--- src/rtl/v_cnt_btn.sv ---
// Push-button production counter: three raw buttons are synchronized, debounced
// and edge-detected, then step a count saturating in 0..MAX.
module v_cnt_btn #(
    parameter int unsigned DEBOUNCE = 1000000,
    parameter int unsigned MAX      = 9999
) (
    input  logic        clk,
    input  logic        rst,
    input  logic        btn_inc,
    input  logic        btn_dec,
    input  logic        btn_clr,
    output logic [13:0] count,
    output logic        at_max,
    output logic        at_zero
);

    localparam int unsigned   NB    = 3;
    localparam int unsigned   DW    = $clog2(DEBOUNCE + 1);
    localparam logic [DW-1:0] DLAST = DW'(DEBOUNCE - 1);
    localparam logic [13:0]   CMAX  = 14'(MAX);

    // Bit order across all per-button vectors: [0]=inc, [1]=dec, [2]=clr.
    logic [NB-1:0] raw;
    logic [NB-1:0] sync1;
    logic [NB-1:0] sync2;
    logic [NB-1:0] stable;
    logic [NB-1:0] stable_q;
    logic [NB-1:0] press;
    logic [DW-1:0] dcnt [NB];

    assign raw = {btn_clr, btn_dec, btn_inc};

    always_ff @(posedge clk) begin
        if (rst) begin
            sync1    <= '0;
            sync2    <= '0;
            stable   <= '0;
            stable_q <= '0;
            for (int unsigned i = 0; i < NB; i++) begin
                dcnt[i] <= '0;
            end
        end else begin
            sync1    <= raw;
            sync2    <= sync1;
            stable_q <= stable;
            for (int unsigned i = 0; i < NB; i++) begin
                if (sync2[i] == stable[i]) begin
                    dcnt[i] <= '0;
                end else if (dcnt[i] == DLAST) begin
                    stable[i] <= sync2[i];
                    dcnt[i]   <= '0;
                end else begin
                    dcnt[i] <= dcnt[i] + DW'(1);
                end
            end
        end
    end

    // One-cycle pulse per accepted press; releases produce nothing.
    assign press = stable & ~stable_q;

    always_ff @(posedge clk) begin
        if (rst) begin
            count <= '0;
        end else if (press[2]) begin
            count <= '0;
        end else if (press[0] && !press[1]) begin
            if (count < CMAX) begin
                count <= count + 14'd1;
            end
        end else if (press[1] && !press[0]) begin
            if (count != '0) begin
                count <= count - 14'd1;
            end
        end
    end

    assign at_max  = (count == CMAX);
    assign at_zero = (count == '0);

endmodule

--- config.mk ---
export PLATFORM = ihp-sg13g2
export DESIGN_NAME = v_cnt_btn
export DESIGN_NICKNAME = d
export VERILOG_FILES = /design/src/rtl/v_cnt_btn.sv
export SDC_FILE = /design/constraint.sdc
export NUM_CORES = 1
export LEC_CHECK = 0
export ABC_CLOCK_PERIOD_IN_PS = 4600
export BUFFER_PORTS_ARGS = -buffer_cell sg13g2_buf_2
export CELL_PAD_IN_SITES_DETAIL_PLACEMENT = 1
export CELL_PAD_IN_SITES_GLOBAL_PLACEMENT = 1
export CORE_ASPECT_RATIO = 1.4
export CORE_MARGIN = 20
export CORE_UTILIZATION = 40
export DETAILED_ROUTE_END_ITERATION = 8
export MAX_ROUTING_LAYER = Metal4
export PLACE_DENSITY = 0.73
export SYNTH_ARGS = -nofsm -noshare
export SYNTH_HDL_FRONTEND = slang
export SYNTH_SLANG_ARGS = --single-unit
--- constraint.sdc ---
create_clock -name clk -period 4.6 [get_ports clk]
set_clock_uncertainty 0.2 [all_clocks]
set_input_delay 0.92 -clock clk [delete_from_list [all_inputs] [get_ports clk]]
set_output_delay 0.92 -clock clk [all_outputs]
set_load 0.01 [all_outputs]
--- ihp-sg13g2_excerpts/config.mk ---
# From ihp-sg13g2/config.mk (excerpt)
# A value set with ?= is a default, which the design's own settings replace.
export DONT_USE_CELLS += \
sg13g2_lgcp_1 \
sg13g2_sighold \
sg13g2_slgcp_1 \
sg13g2_dfrbp_2
export IO_PLACER_V ?= Metal2
export IO_PLACER_H ?= Metal3
export CORE_MARGIN ?= 17.5
export PLACE_DENSITY ?= 0.65
export MIN_ROUTING_LAYER    ?= Metal2
export MAX_ROUTING_LAYER    ?= Metal5
--- ihp-sg13g2_excerpts/tech.lef ---
# From ihp-sg13g2/lef/sg13g2_tech.lef (excerpt)
LAYER Metal1
  TYPE ROUTING ;
  DIRECTION HORIZONTAL ;
  PITCH 0.42 ;
  WIDTH 0.16 ;
END Metal1
LAYER Metal2
  TYPE ROUTING ;
  DIRECTION VERTICAL ;
  PITCH 0.48 ;
  WIDTH 0.20 ;
END Metal2
LAYER Metal3
  TYPE ROUTING ;
  DIRECTION HORIZONTAL ;
  PITCH 0.42 ;
  WIDTH 0.20 ;
END Metal3
LAYER Metal4
  TYPE ROUTING ;
  DIRECTION VERTICAL ;
  PITCH 0.48 ;
  WIDTH 0.20 ;
END Metal4
LAYER Metal5
  TYPE ROUTING ;
  DIRECTION HORIZONTAL ;
  PITCH 0.42 ;
  WIDTH 0.20 ;
END Metal5
# From ihp-sg13g2/lef/sg13g2_stdcell.lef (excerpt)
SITE CoreSite
  CLASS CORE ;
  SIZE 0.48 BY 3.78 ;
END CoreSite
--- ihp-sg13g2_excerpts/setRC.tcl ---
# From ihp-sg13g2/setRC.tcl (excerpt)
# Resistance in kohm and capacitance in pF, per um of wire. Final timing uses extracted values instead.
set_layer_rc -layer Metal2 -resistance 2.53519E-03 -capacitance 1.69121E-04
set_layer_rc -layer Metal3 -resistance 1.54329E-03 -capacitance 1.82832E-04
set_layer_rc -layer Metal4 -resistance 6.31424E-04 -capacitance 1.66454E-04
set_layer_rc -layer Metal5 -resistance 6.84051E-04 -capacitance 8.57431E-05
set_wire_rc -signal -resistance 2.07259E-03 -capacitance 1.73072E-04
set_wire_rc -clock -resistance 2.48603E-03 -capacitance 1.44812E-04
--- ihp-sg13g2_excerpts/cells.lib ---
/* An excerpt, not the whole library; the values are those that the flow read. It holds, for a
   selection of cell families, the type with the most instances after synthesis of run 1. Some cells
   of the worst setup path after synthesis of run 1 are included. Some of that path's arcs have
   their delay table, with only the index points near the path's slews and loads. Other cells,
   attributes and tables are omitted. */
/* ihp-sg13g2/lib/sg13g2_stdcell_typ_1p20V_25C.lib */
library (sg13g2_stdcell_typ_1p20V_25C) {
  delay_model : table_lookup;
  capacitive_load_unit (1,pf);
  leakage_power_unit : "1pW";
  time_unit : "1ns";
  voltage_unit : "1V";
  nom_temperature : 25;
  nom_voltage : 1.2;
  operating_conditions (sg13g2_stdcell_typ_1p20V_25C) {
    process : 1;
    temperature : 25;
    voltage : 1.2;
  }
  lu_table_template (TIMING_DELAY_7x7ds1) {
    variable_1 : input_net_transition;
    variable_2 : total_output_net_capacitance;
  }
  cell (sg13g2_dfrbpq_1) {
    area : 48.9888;
    cell_leakage_power : 510.516;
    pin (Q) {
      direction : "output";
      function : "IQ";
      max_capacitance : 0.3;
      timing () {
        related_pin : "CLK";
        timing_sense : non_unate;
        timing_type : rising_edge;
        cell_fall (TIMING_DELAY_7x7ds1) {
          index_1 ("0.0186, 0.0966, 0.174");
          index_2 ("0.0234, 0.039");
          values ( \
            "0.209118, 0.243731", \
            "0.246853, 0.281603", \
            "0.272107, 0.306819" \
          );
        }
      }
    }
    pin (CLK) {
      direction : "input";
      capacitance : 0.00276968;
    }
    pin (D) {
      direction : "input";
      capacitance : 0.00141962;
    }
    pin (RESET_B) {
      direction : "input";
      capacitance : 0.00508666;
    }
    ff (IQ,IQN) {
      clear : "RESET_B'";
      clocked_on : "CLK";
      next_state : "D";
    }
  }
  cell (sg13g2_inv_1) {
    area : 5.4432;
    cell_leakage_power : 63.0032;
    pin (Y) {
      direction : "output";
      function : "!(A)";
      max_capacitance : 0.3;
      timing () {
        related_pin : "A";
        timing_sense : negative_unate;
        timing_type : combinational;
        cell_rise (TIMING_DELAY_7x7ds1) {
          index_1 ("0.0966, 0.174");
          index_2 ("0.001, 0.0234, 0.039");
          values ( \
            "0.0398334, 0.127379, 0.172342", \
            "0.0494593, 0.16103, 0.211237" \
          );
        }
      }
    }
    pin (A) {
      direction : "input";
      capacitance : 0.00286745;
    }
  }
  cell (sg13g2_nand2_1) {
    area : 7.2576;
    cell_leakage_power : 81.2456;
    pin (Y) {
      direction : "output";
      function : "!(A*B)";
      max_capacitance : 0.3;
    }
    pin (A) {
      direction : "input";
      capacitance : 0.00288593;
    }
    pin (B) {
      direction : "input";
      capacitance : 0.00297812;
    }
  }
  cell (sg13g2_nand4_1) {
    area : 10.8864;
    pin (Y) {
      direction : "output";
      function : "!(A*B*C*D)";
      max_capacitance : 0.3;
      timing () {
        related_pin : "B";
        timing_sense : negative_unate;
        timing_type : combinational;
        cell_fall (TIMING_DELAY_7x7ds1) {
          index_1 ("0.174, 0.3294");
          index_2 ("0.001, 0.0234");
          values ( \
            "0.115536, 0.311595", \
            "0.142168, 0.366828" \
          );
        }
      }
    }
    pin (A) {
      direction : "input";
      capacitance : 0.00287103;
    }
    pin (B) {
      direction : "input";
      capacitance : 0.00301034;
    }
    pin (C) {
      direction : "input";
      capacitance : 0.00302907;
    }
    pin (D) {
      direction : "input";
      capacitance : 0.00299934;
    }
  }
  cell (sg13g2_nor2_1) {
    area : 7.2576;
    cell_leakage_power : 82.9235;
    pin (Y) {
      direction : "output";
      function : "!(A+B)";
      max_capacitance : 0.3;
    }
    pin (A) {
      direction : "input";
      capacitance : 0.00304068;
    }
    pin (B) {
      direction : "input";
      capacitance : 0.00291906;
    }
  }
  cell (sg13g2_nor4_2) {
    area : 21.7728;
    pin (Y) {
      direction : "output";
      function : "!(A+B+C+D)";
      max_capacitance : 0.6;
      timing () {
        related_pin : "A";
        timing_sense : negative_unate;
        timing_type : combinational;
        cell_rise (TIMING_DELAY_7x7ds1) {
          index_1 ("0.0186, 0.0966, 0.174");
          index_2 ("0.001, 0.0468, 0.078");
          values ( \
            "0.111204, 0.386114, 0.570494", \
            "0.13666, 0.41212, 0.597162", \
            "0.153314, 0.431654, 0.616906" \
          );
        }
      }
    }
    pin (A) {
      direction : "input";
      capacitance : 0.00575888;
    }
    pin (B) {
      direction : "input";
      capacitance : 0.00571716;
    }
    pin (C) {
      direction : "input";
      capacitance : 0.00567206;
    }
    pin (D) {
      direction : "input";
      capacitance : 0.00553397;
    }
  }
  cell (sg13g2_xnor2_1) {
    area : 14.5152;
    cell_leakage_power : 194.767;
    pin (Y) {
      direction : "output";
      function : "!(A^B)";
      max_capacitance : 0.3;
    }
    pin (A) {
      direction : "input";
      capacitance : 0.00562179;
    }
    pin (B) {
      direction : "input";
      capacitance : 0.00508831;
    }
  }
}
## Use of the excerpt's cells after synthesis of run 1

Instances and area:

| library cell | number | area (sq um) |
|---|---|---|
| dfrbpq_1 | 86 | 4,213.0 |
| nor2_1 | 74 | 537.1 |
| xnor2_1 | 39 | 566.1 |
| nand2_1 | 26 | 188.7 |
| nand4_1 | 20 | 217.7 |
| inv_1 | 19 | 103.4 |
| nor4_2 | 4 | 87.1 |
| other types (26) | 214 | 2,501.9 |
| total | 482 | 8,415.0 |

## Cell delays on the worst setup path before layout of run 1

OpenSTA, ideal clock, no wires.

| launch | value |
|---|---|
| path type | register -> output |
| launch clock arrival | 0.0000 ns |

Arcs:

| library cell | timing arc | edges | input transition (ns) | output load (pF) | cell delay (ns) |
|---|---|---|---|---|---|
| dfrbpq_1 | CLK->Q | rise->fall | 0.0000 | 0.0268 | 0.2076 |
| buf_16 | A->X | fall->fall | 0.0887 | 0.0288 | 0.1014 |
| nor4_2 | A->Y | fall->rise | 0.0237 | 0.0199 | 0.2264 |
| nand4_1 | B->Y | rise->fall | 0.2287 | 0.0058 | 0.1688 |
| inv_1 | A->Y | fall->rise | 0.1245 | 0.0100 | 0.0820 |

| end of the path | value |
|---|---|
| arrival time | 0.7862 ns |
| data required time | 3.4800 ns |
| slack | 2.6938 ns |

==> results of run 1 <==
## metrics by stage
| step | hold WS, ns | area [µm²] |
|---|---|---|
| after CTS | 0.0578 | 9600 |
| after floorplan | 0.0464 | 9030 |
| after global placement | 0.0498 | 8800 |
| after detailed placement | 0.0524 | 8800 |
| final | 0.0616 | 9600 |
| after global routing | 0.0625 | 9600 |
## layout make-up
type	count	area (µm²)
Clock buffer	17	749
Clock inverter	10	54.4
Fill cell	1418	10800
Inverter	19	103
Multi-Input combinational cell	340	3570
Sequential cell	86	4210
Tie cell	86	624
Timing Repair Buffer	35	290
## cell families after synthesis
group                     Yosys count  synth area share, %
and+or+nand+nor                   234                 25.9
other                               1               0.0862
DFF                                86                 50.1
AOI/OAI and AO/OA                  40                 4.87
xor gates and xnor gates           61                 10.5
buffers and inverters              55                 7.48
muxes                               5                 1.08
## power by group through the flow
| stage | logic [mW] | registers [mW] | clock network, mW |
|---|---|---|---|
| after floorplan | 0.0157 | 1.03 | 0 |
| after global placement | 0.0176 | 1.03 | 0 |
| after detailed placement | 0.0179 | 1.03 | 0 |
| after CTS | 0.0180 | 1.02 | 0.784 |
| after global routing | 0.0226 | 1.02 | 0.811 |
| final | 0.0189 | 1.02 | 0.768 |
## worst max path at each step
stage          startpoint           to  slack [ns]
2_1_floorplan    count[4]      at_zero        2.69
3_5_place_dp          rst  dcnt[2][17]        2.37
3_3_place_gp          rst  dcnt[0][19]        2.44
6_report         count[5]      at_zero        2.21
4_1_cts          count[5]      at_zero        2.19
5_1_grt          count[5]      at_zero        2.09
## sequential cells by signal, indices dropped and copies added, names as in the netlist
register / cells
dcnt: 60
count: 14
stable: 3
sync2: 3
sync1: 3
stable_q: 3
## synth_stat cells, drive strengths merged
cell	number	share of area, %
dfrbpq	86	50
nor2	74	6.4
xnor2	39	6.7
buf	36	6.3
nand2	26	2.2
a21oi	24	3.0
xor2	22	3.8
nand3	20	2.2
nand4	20	2.6
inv	19	1.2
nor4	19	3.0
and2	16	1.7
nor2b	12	1.3
nor3	10	1.1
o21ai	10	1.1
or3	9	1.5
nand2b	8	0.86
and3	7	1.1
and4	7	1.2
mux2	5	1.1
a22oi	4	0.52
or2	3	0.32
a21o	2	0.30
nand3b	2	0.30
or4	1	0.17
tiehi	1	0.086
## routing by layer
metal   GRT usage, %  wire length, µm  vias up
Metal4             0               82        0
Metal5             -                0        -
Metal2          14.5             7740     1409
Metal3          7.51             4960       16
Metal1             -                -     1810
## worst max-delay path, delay by kind of cell, from the launching register on
family / cells / cell delay, ns
and+or+nand+nor: 2 / 0.56
buffers and inverters: 2 / 0.16
DFF: 1 / 0.25
## placed cells by master (no fill, tap or decap), drive strengths merged, types with 8 or more instances in the layout
| master | instances |
|---|---|
| nor2 | 74 |
| nor3 | 10 |
| nand4 | 20 |
| o21ai | 10 |
| xnor2 | 39 |
| inv | 29 |
| buf | 52 |
| or3 | 9 |
| nor2b | 12 |
| xor2 | 22 |
| nor4 | 19 |
| dfrbpq | 86 |
| nand3 | 20 |
| nand2 | 26 |
| a21oi | 24 |
| tiehi | 86 |
| nand2b | 8 |
| and2 | 16 |
==> results.yml, run 1 <==
sta:
  post-route-period-util_pct: 51.9
  finalCriticalPeriod_ns: 2.39
  tns_ns: 0
  setup_ws_ns: 2.21
  slew_viol_final: 0
  final_hold_viol_count: 0
  finalSetupViolCount: 0
  max_slew_margin_pct: 85.5
  drv_fanout: 1
  rsz0062_at_grt: "false"
  tightest_slew_ns: 0.364
  clock.fmax_mhz: 419
clock_network:
  clock_sinks: 86
  htree_levels: 4
  cts_hold_buffers: 0
  cts_root_buf: "buf_8"
  postCtsSetupBuffers: 0
  clk_pin_slew_worst_paths_ns: 0.03
  clock_latency_ns: 0.30
  numCtsBuffers: 17
  cts_resized: 0
  clk_path_buf_depth: 2
  cts_tree: "done"
worst_setup_path:
  required_ns: 3.48
  cp-end-kind: "primary output"
  r2r-end: "count[8]"
  path_class: "reg2out"
  crit_fanout: 8
  slowest_stage: "nor4_2"
  start_kind: "flop"
  path_cells: "nor4_2 > nand4_1 > inv_1 > buf_2"
  reg2reg_from: "count[5]"
  cpPeakStageDelay_ns: 0.33
  cp.arrival_ns: 1.27
  r2r_slack_ns: 2.65
  worstRegToRegCells: 6
grt:
  grt_pass1_vias: 3550
  grtUsageTotal_pct: 7.35
  antenna_found_initial: 0
  grt_pass1_wl_um: 21400
  grt_max_degree: 17
  grt_overflow: 0
floorplanning:
  die_h_um: 212
  taps: 0
  core_area_um2: 20400
  chipWidth_um: 163
  placementRows: 44
  initial_utilization_pct: 41.3
  dieArea_um2: 34400
  ioPinCount: 21
power:
  p_leak_nw: 655
  p_switching_uw: 257
  total_power_mw: 1.80
  clockPowerShare_pct: 42.6
  comb_power_share_pct: 1.1
  internal-power_mw: 1.55
  power_switching_share_pct: 14.2
  powerDensity_nw_per_um2: 188
  sequentialPowerShare_pct: 56.4
  ir_drop_uv: 1890
synth:
  synth_cell_types: 33
  synth_seq_cells: 86
  ys_warn_count: 1
  syn_avg_cell_area_um2: 17.5
  synthCells: 482
  ys_seq_area_share_pct: 50.1
  netlist_area_um2: 8420
status:
  status: "complete, but fails checks"
  violations: "fanout limit"
cells_and_area:
  utilization_pct: 47.2
  n_antenna_cell: 0
  final_nets: 590
  drive_gt1_share_pct: 9.27
  stdcell_count: 593
  synthToLayoutAreaGrowth_pct: 14.1
placed_design:
  place.detailed.hpwl_um: 9620
  port_buffers: 20
  dpl.cell_count: 566
  gp_congestion: 0.580
  place_ws_ns: 2.37
drt:
  dr.pass1.iters: 4
  vias_per_cell: 5.46
  drt-total-wl_um: 12800
  drtIter0Drc: 143
  via_count: 3235
  wl_per_cell_um: 21.5
  antenna_left: 0
  drcViolationCount: 0
min_path:
  min-delay-start: "sync1[1]"
  worst_hold_path_type: "reg2reg"
  min_path_cells: 1
  holdPathEnd: "sync2[1]"
run:
  cap_violations: 0
(Power assumes the default switching activity.)
==> run 2: changes to the inputs <==
--- a/config.mk
+++ b/config.mk
@@ -5,7 +5,7 @@
 export SDC_FILE = /design/constraint.sdc
 export NUM_CORES = 1
 export LEC_CHECK = 0
-export ABC_CLOCK_PERIOD_IN_PS = 4600
+export ABC_CLOCK_PERIOD_IN_PS = 2470
 export BUFFER_PORTS_ARGS = -buffer_cell sg13g2_buf_2
 export CELL_PAD_IN_SITES_DETAIL_PLACEMENT = 1
 export CELL_PAD_IN_SITES_GLOBAL_PLACEMENT = 1
==> constraint.sdc (replaced) <==
create_clock -name clk -period 2.47 [get_ports clk]
set_clock_uncertainty 0.2 [all_clocks]
set_input_delay 0.494 -clock clk [delete_from_list [all_inputs] [get_ports clk]]
set_output_delay 0.494 -clock clk [all_outputs]
set_load 0.01 [all_outputs]
==> run 2 against run 1 <==
  * Design area is 0.15% higher
  * Largest cell class unchanged
  * The run still ends with fanout limit unresolved
  * Clock power increased by 85%
  * Power is 86% higher
  * First-iteration DRC count rose by 3.5%
==> results.yml, run 2 (synthesis gave the netlist of run 1 again) <==
cells_and_area:
  layout_common_cells: "86 x dfrbpq_1, 86 x tiehi, 74 x nor2_1"
  stdcell_count: 595
  top_regs: "dcnt: 60 flops, count: 14 flops"
  largest_reg_flops: 60
  top_register: "dcnt"
  final_nets: 592
  drive_gt1_share_pct: 9.24
  synthToLayoutAreaGrowth_pct: 14.3
  utilization_pct: 47.2
  n_antenna_cell: 0
  finish.instance_area_um2: 9610
sta:
  clock.fmax_mhz: 514
  whs_ns: 0.0610
  tightest_slew_ns: 0.365
  rsz0062_at_grt: "false"
  setup_ws_ns: 0.524
  final_hold_viol_count: 0
  finalCriticalPeriod_ns: 1.95
  post-route-period-util_pct: 78.8
  max_slew_margin_pct: 85.4
  tns_ns: 0
  slew_viol_final: 0
  finalSetupViolCount: 0
  drv_fanout: 1
clock_network:
  clock_sinks: 86
  cts_root_buf: "buf_8"
  htree_levels: 4
  clk_path_buf_depth: 2
  cts_tree: "done"
  cts_resized: 0
  numCtsBuffers: 17
  clk_pin_slew_worst_paths_ns: 0.03
  cts_hold_buffers: 0
  postCtsSetupBuffers: 0
  clock_latency_ns: 0.30
grt:
  grt_pass1_vias: 3516
  grt_max_degree: 17
  grtUsageTotal_pct: 7.29
  grt_pass1_wl_um: 21400
  grt_overflow: 0
  antenna_found_initial: 0
floorplanning:
  placementRows: 44
  core_area_um2: 20400
  dieArea_um2: 34400
  die_h_um: 212
  taps: 0
  chipWidth_um: 163
  ioPinCount: 21
  initial_utilization_pct: 41.3
drt:
  wl_per_cell_um: 21.0
  dr.pass1.iters: 4
  antenna_left: 0
  via_count: 3273
  drcViolationCount: 0
  drt-total-wl_um: 12500
  vias_per_cell: 5.50
  drtIter0Drc: 148
worst_setup_path:
  crit_fanout: 8
  slowest_stage: "nor4_2"
  cpPeakStageDelay_ns: 0.32
  path_cells: "nor4_2 > nand4_1 > inv_1 > buf_2"
  r2r_slack_ns: 0.58
  required_ns: 1.78
  cp-end-kind: "primary output"
  cp.arrival_ns: 1.25
  start_kind: "flop"
  path_class: "reg2out"
status:
  violations: "fanout limit"
  status: "complete, but fails checks"
placed_design:
  gp_congestion: 0.581
  place.detailed.hpwl_um: 9460
  place_area_um2: 8810
  port_buffers: 20
  dpl.cell_count: 568
  place_ws_ns: 0.615
run:
  cap_violations: 0
power:
  ir_drop_uv: 4590
  comb_power_share_pct: 1.1
  total_power_mw: 3.35
  p_switching_uw: 469
  power_switching_share_pct: 14.0
  sequentialPowerShare_pct: 56.5
  powerDensity_nw_per_um2: 348
  clockPowerShare_pct: 42.4
  internal-power_mw: 2.88
  p_leak_nw: 660
min_path:
  worst_hold_path_type: "reg2reg"
[run 2: cell count changes in the layout (fill, tap and decap cells not counted)]
cell / change
buf_1: +2
[run 2: power by group through the flow]
stage | Sequential (mW) | Combinational (mW) | Clock (mW)
floorplan | 1.91 | 0.0291 | 0
global placement | 1.91 | 0.0330 | 0
detailed placement | 1.91 | 0.0337 | 0
CTS | 1.89 | 0.0338 | 1.46
global route | 1.89 | 0.0419 | 1.50
finish | 1.89 | 0.0354 | 1.42
[run 2: final cells by class]
class	instances	area [µm²]
multi-input combinational	340	3570
inverter	19	103
sequential	86	4210
clock buffer	17	749
fill	1393	10700
clock inverter	10	54.4
timing repair buffer	37	305
tie	86	624
[run 2: final timing paths]
path,depth (start not counted),start,to
hold / removal,1,sync1[0],sync2[0]
setup reg to reg,6,count[5],count[11]
setup / recovery,4,count[5],at_zero
hold reg to reg,1,sync1[0],sync2[0]
[run 2: routing by layer]
metal	track usage, %	share of wire [%]	wire (µm)	vias up
Metal1	-	-	-	1818
Metal4	0	1.1	133	0
Metal2	14.8	62	7720	1433
Metal5	-	0	0	-
Metal3	7.14	37	4670	22
[run 2: worst max-delay path: cells and delay by family (launching register included)]
family | cells | cell delay [ns]
simple gates | 2 | 0.54
flops | 1 | 0.24
buf+inv | 2 | 0.18
==> run 3: changes to the inputs <==
--- a/config.mk
+++ b/config.mk
@@ -5,7 +5,8 @@
 export SDC_FILE = /design/constraint.sdc
 export NUM_CORES = 1
 export LEC_CHECK = 0
-export ABC_CLOCK_PERIOD_IN_PS = 2470
+export ABC_AREA = 1
+export ABC_CLOCK_PERIOD_IN_PS = 2000
 export BUFFER_PORTS_ARGS = -buffer_cell sg13g2_buf_2
 export CELL_PAD_IN_SITES_DETAIL_PLACEMENT = 1
 export CELL_PAD_IN_SITES_GLOBAL_PLACEMENT = 1
@@ -14,7 +15,7 @@
 export CORE_UTILIZATION = 40
 export DETAILED_ROUTE_END_ITERATION = 8
 export MAX_ROUTING_LAYER = Metal4
-export PLACE_DENSITY = 0.73
+export PLACE_DENSITY = 0.75
 export SYNTH_ARGS = -nofsm -noshare
 export SYNTH_HDL_FRONTEND = slang
 export SYNTH_SLANG_ARGS = --single-unit
==> constraint.sdc (replaced) <==
create_clock -name clk -period 2 [get_ports clk]
set_clock_uncertainty 0.2 [all_clocks]
set_input_delay 0.4 -clock clk [delete_from_list [all_inputs] [get_ports clk]]
set_output_delay 0.4 -clock clk [all_outputs]
set_load 0.01 [all_outputs]
==> run 3 against run 2 <==
  * The run ends with fanout limit, setup timing unresolved
  * Via count up 12%
  * Setup slack worse by 0.61 ns
  * Critical path depth up 17
  * Power increased by 24%
  * Sequential share of layout area decreased by 2.0 points
  * Critical path type is now reg2reg
  * Largest cell class unchanged
==> results.yml, run 3 <==
power:
  p_leak_nw: 541
  powerDensity_nw_per_um2: 410
  ir_drop_uv: 6910
  total_power_mw: 4.15
synth:
  synth_common_cells: "86 x dfrbpq_1, 77 x nor2_1, 58 x nor3_1"
  syn_avg_cell_area_um2: 15.8
  ys.flop_type: "dfrbpq_1"
  synth_most_common_cell: "dfrbpq_1"
  synth_cell_types: 27
  synthCells: 501
  synth_top_area_cell: "dfrbpq_1"
  ys_warn_count: 1
  synth_seq_cells: 86
  synth_top_area_share_pct: 53.4
  netlist_area_um2: 7890
  yosys-top-cells-area: "dfrbpq_1 53%, nor2_1 7.1%, nor3_1 6.7%, nand2_2 4.0%, inv_1 3.9%"
  ys_seq_area_share_pct: 53.4
drt:
  drt-total-wl_um: 14100
  via_count: 3657
  top_layer: "Metal4"
  wl_metal2_um: 8860
  wl_metal4_um: 284
  vias_per_cell: 5.15
  antenna_left: 0
  drtIter0Drc: 171
  wl_per_cell_um: 19.8
  metal3WireLength_um: 4930
  dr.pass1.iters: 4
  drcViolationCount: 0
cells_and_area:
  final_common_cell: "buf_1"
  drive_gt1_share_pct: 16.8
  final_nets: 707
  stdcell_count: 710
  top_regs: "dcnt: 60 flops, count: 14 flops"
  top_register: "dcnt"
  synthToLayoutAreaGrowth_pct: 28.1
  utilization_pct: 52.7
  largest_reg_flops: 60
  layout_common_cells: "87 x buf_1, 86 x tiehi, 79 x dfrbpq_1"
  n_antenna_cell: 0
clock_network:
  clock_latency_ns: 0.30
  htree_levels: 4
  clk_pin_slew_worst_paths_ns: 0.03
  cts_root_buf: "buf_8"
  clock_sinks: 86
  numCtsBuffers: 17
  cts_hold_buffers: 0
  cts_tree: "done"
  clk_path_buf_depth: 2
floorplanning:
  dieArea_um2: 32700
  ioPinCount: 21
  placementRows: 43
  chipWidth_um: 159
  taps: 0
  core_area_um2: 19200
  initial_utilization_pct: 41.1
  die_h_um: 206
status:
  violations: "fanout limit, setup timing"
  status: "complete, but fails checks"
grt:
  grt_overflow: 0
  grtUsageTotal_pct: 7.88
  antenna_found_initial: 0
  grt_max_degree: 17
  grt_pass1_vias: 3661
  grt_pass1_wl_um: 21500
worst_setup_path:
  crit_fanout: 3
  cpPeakStageDelay_ns: 0.19
  cp.arrival_ns: 2.05
  path_class: "reg2reg"
  required_ns: 1.96
  critPathTopFamily: "buffers and inverters"
  path_cells: "nand2_2 > nor2b_2 > buf_1 > buf_1 > buf_1 > buf_1 > buf_1 > buf_1 > buf_1 > buf_1 > buf_1 > buf_1 > buf_1 > buf_1 > buf_1 > buf_1 > buf_1 > buf_1 > buf_1 > nor2_1 > nor3_2"
  path_buf_inv: 17
  cpMostUsedCell: "buf_1"
  cp-end-kind: "flop"
  start_kind: "flop"
  slowest_stage: "dfrbpq_2"
placed_design:
  gp_congestion: 0.625
  place.detailed.hpwl_um: 9460
  port_buffers: 20
  dpl.cell_count: 616
  place_ws_ns: -0.0373
sta:
  setup_ws_ns: -0.0836
  rsz0062_at_grt: "true"
  drv_fanout: 1
  post-route-period-util_pct: 104
  final_hold_viol_count: 0
  finalCriticalPeriod_ns: 2.08
  tightest_slew_ns: 0.333
  max_slew_margin_pct: 86.7
  finalSetupViolCount: 1
  tns_ns: -0.0836
  clock.fmax_mhz: 480
  slew_viol_final: 0
run:
  cap_violations: 0
min_path:
  worst_hold_path_type: "in2reg"
-- run 3: cell count changes after synthesis, moves of 11 or more --
cell     change
nor3_1      +48
inv_1       +37
nand2_2     +29
nor2b_2     +22
xnor2_1     -21
o21ai_1     +20
xor2_1      -19
nand4_1     -15
and2_1      -12
nor4_1      -11
-- run 3: power breakdown --
part	total, mW	switching [mW]	internal, mW
Sequential	2.34	0.00199	2.34
Clock	1.76	0.552	1.21
Combinational	0.0426	0.0343	0.00831
Total	4.15	0.589	3.56
-- run 3: stage by stage --
stage | hold WS (ns) | area, µm²
floorplan | 0.0464 | 8510
global placement | 0.0512 | 8760
detailed placement | 0.0589 | 8760
CTS | 0.0439 | 9600
global route | 0.0418 | 10100
finish | 0.0575 | 10100
-- run 3: repair_timing --
item                                    in CTS  in global routing
endpoints found under the setup margin       6                 15
setup buffers                                5                 62
pin swaps                                    1                 13
resized for setup                            2                 18
gates cloned                                 0                  0
-- run 3: cells by family (layout without fill, tap and decap cells) --
family | count (synthesis) | count (layout) | synth area share, %
AND/OR/NAND/NOR | 264 | 264 | 30.6
flip-flops | 86 | 86 | 53.4
buffers and inverters | 72 | 196 | 5.47
AO/OA/AOI/OAI | 57 | 57 | 6.60
XOR/XNOR | 21 | 21 | 3.86
other | 1 | 86 | 0.0920
-- run 3: per-layer routing --
layer | vias to the layer above | track usage [%]
Metal5 | - | -
Metal4 | 0 | 0.0565
Metal3 | 45 | 7.50
Metal2 | 1599 | 16.2
Metal1 | 2013 | -
-- run 3: area by class of cell --
type,instances,area [µm²]
multi-input cells,342,3280
fillers,1355,9080
repair buffers,109,831
clock buffers,17,749
inverters,60,343
flip-flops and latches,86,4230
clock inverters,10,54.4
tie cells,86,624
-- run 3: path summary, 6_finish.rpt --
check / start / to / slack [ns] / cells past startpoint
setup / recovery: dcnt[1][0] / dcnt[1][3] / -0.08 / 21
hold / removal: btn_clr / sync1[2] / 0.06 / 2
setup reg to reg: dcnt[1][0] / dcnt[1][3] / -0.08 / 21
hold reg to reg: sync1[0] / sync2[0] / 0.06 / 1
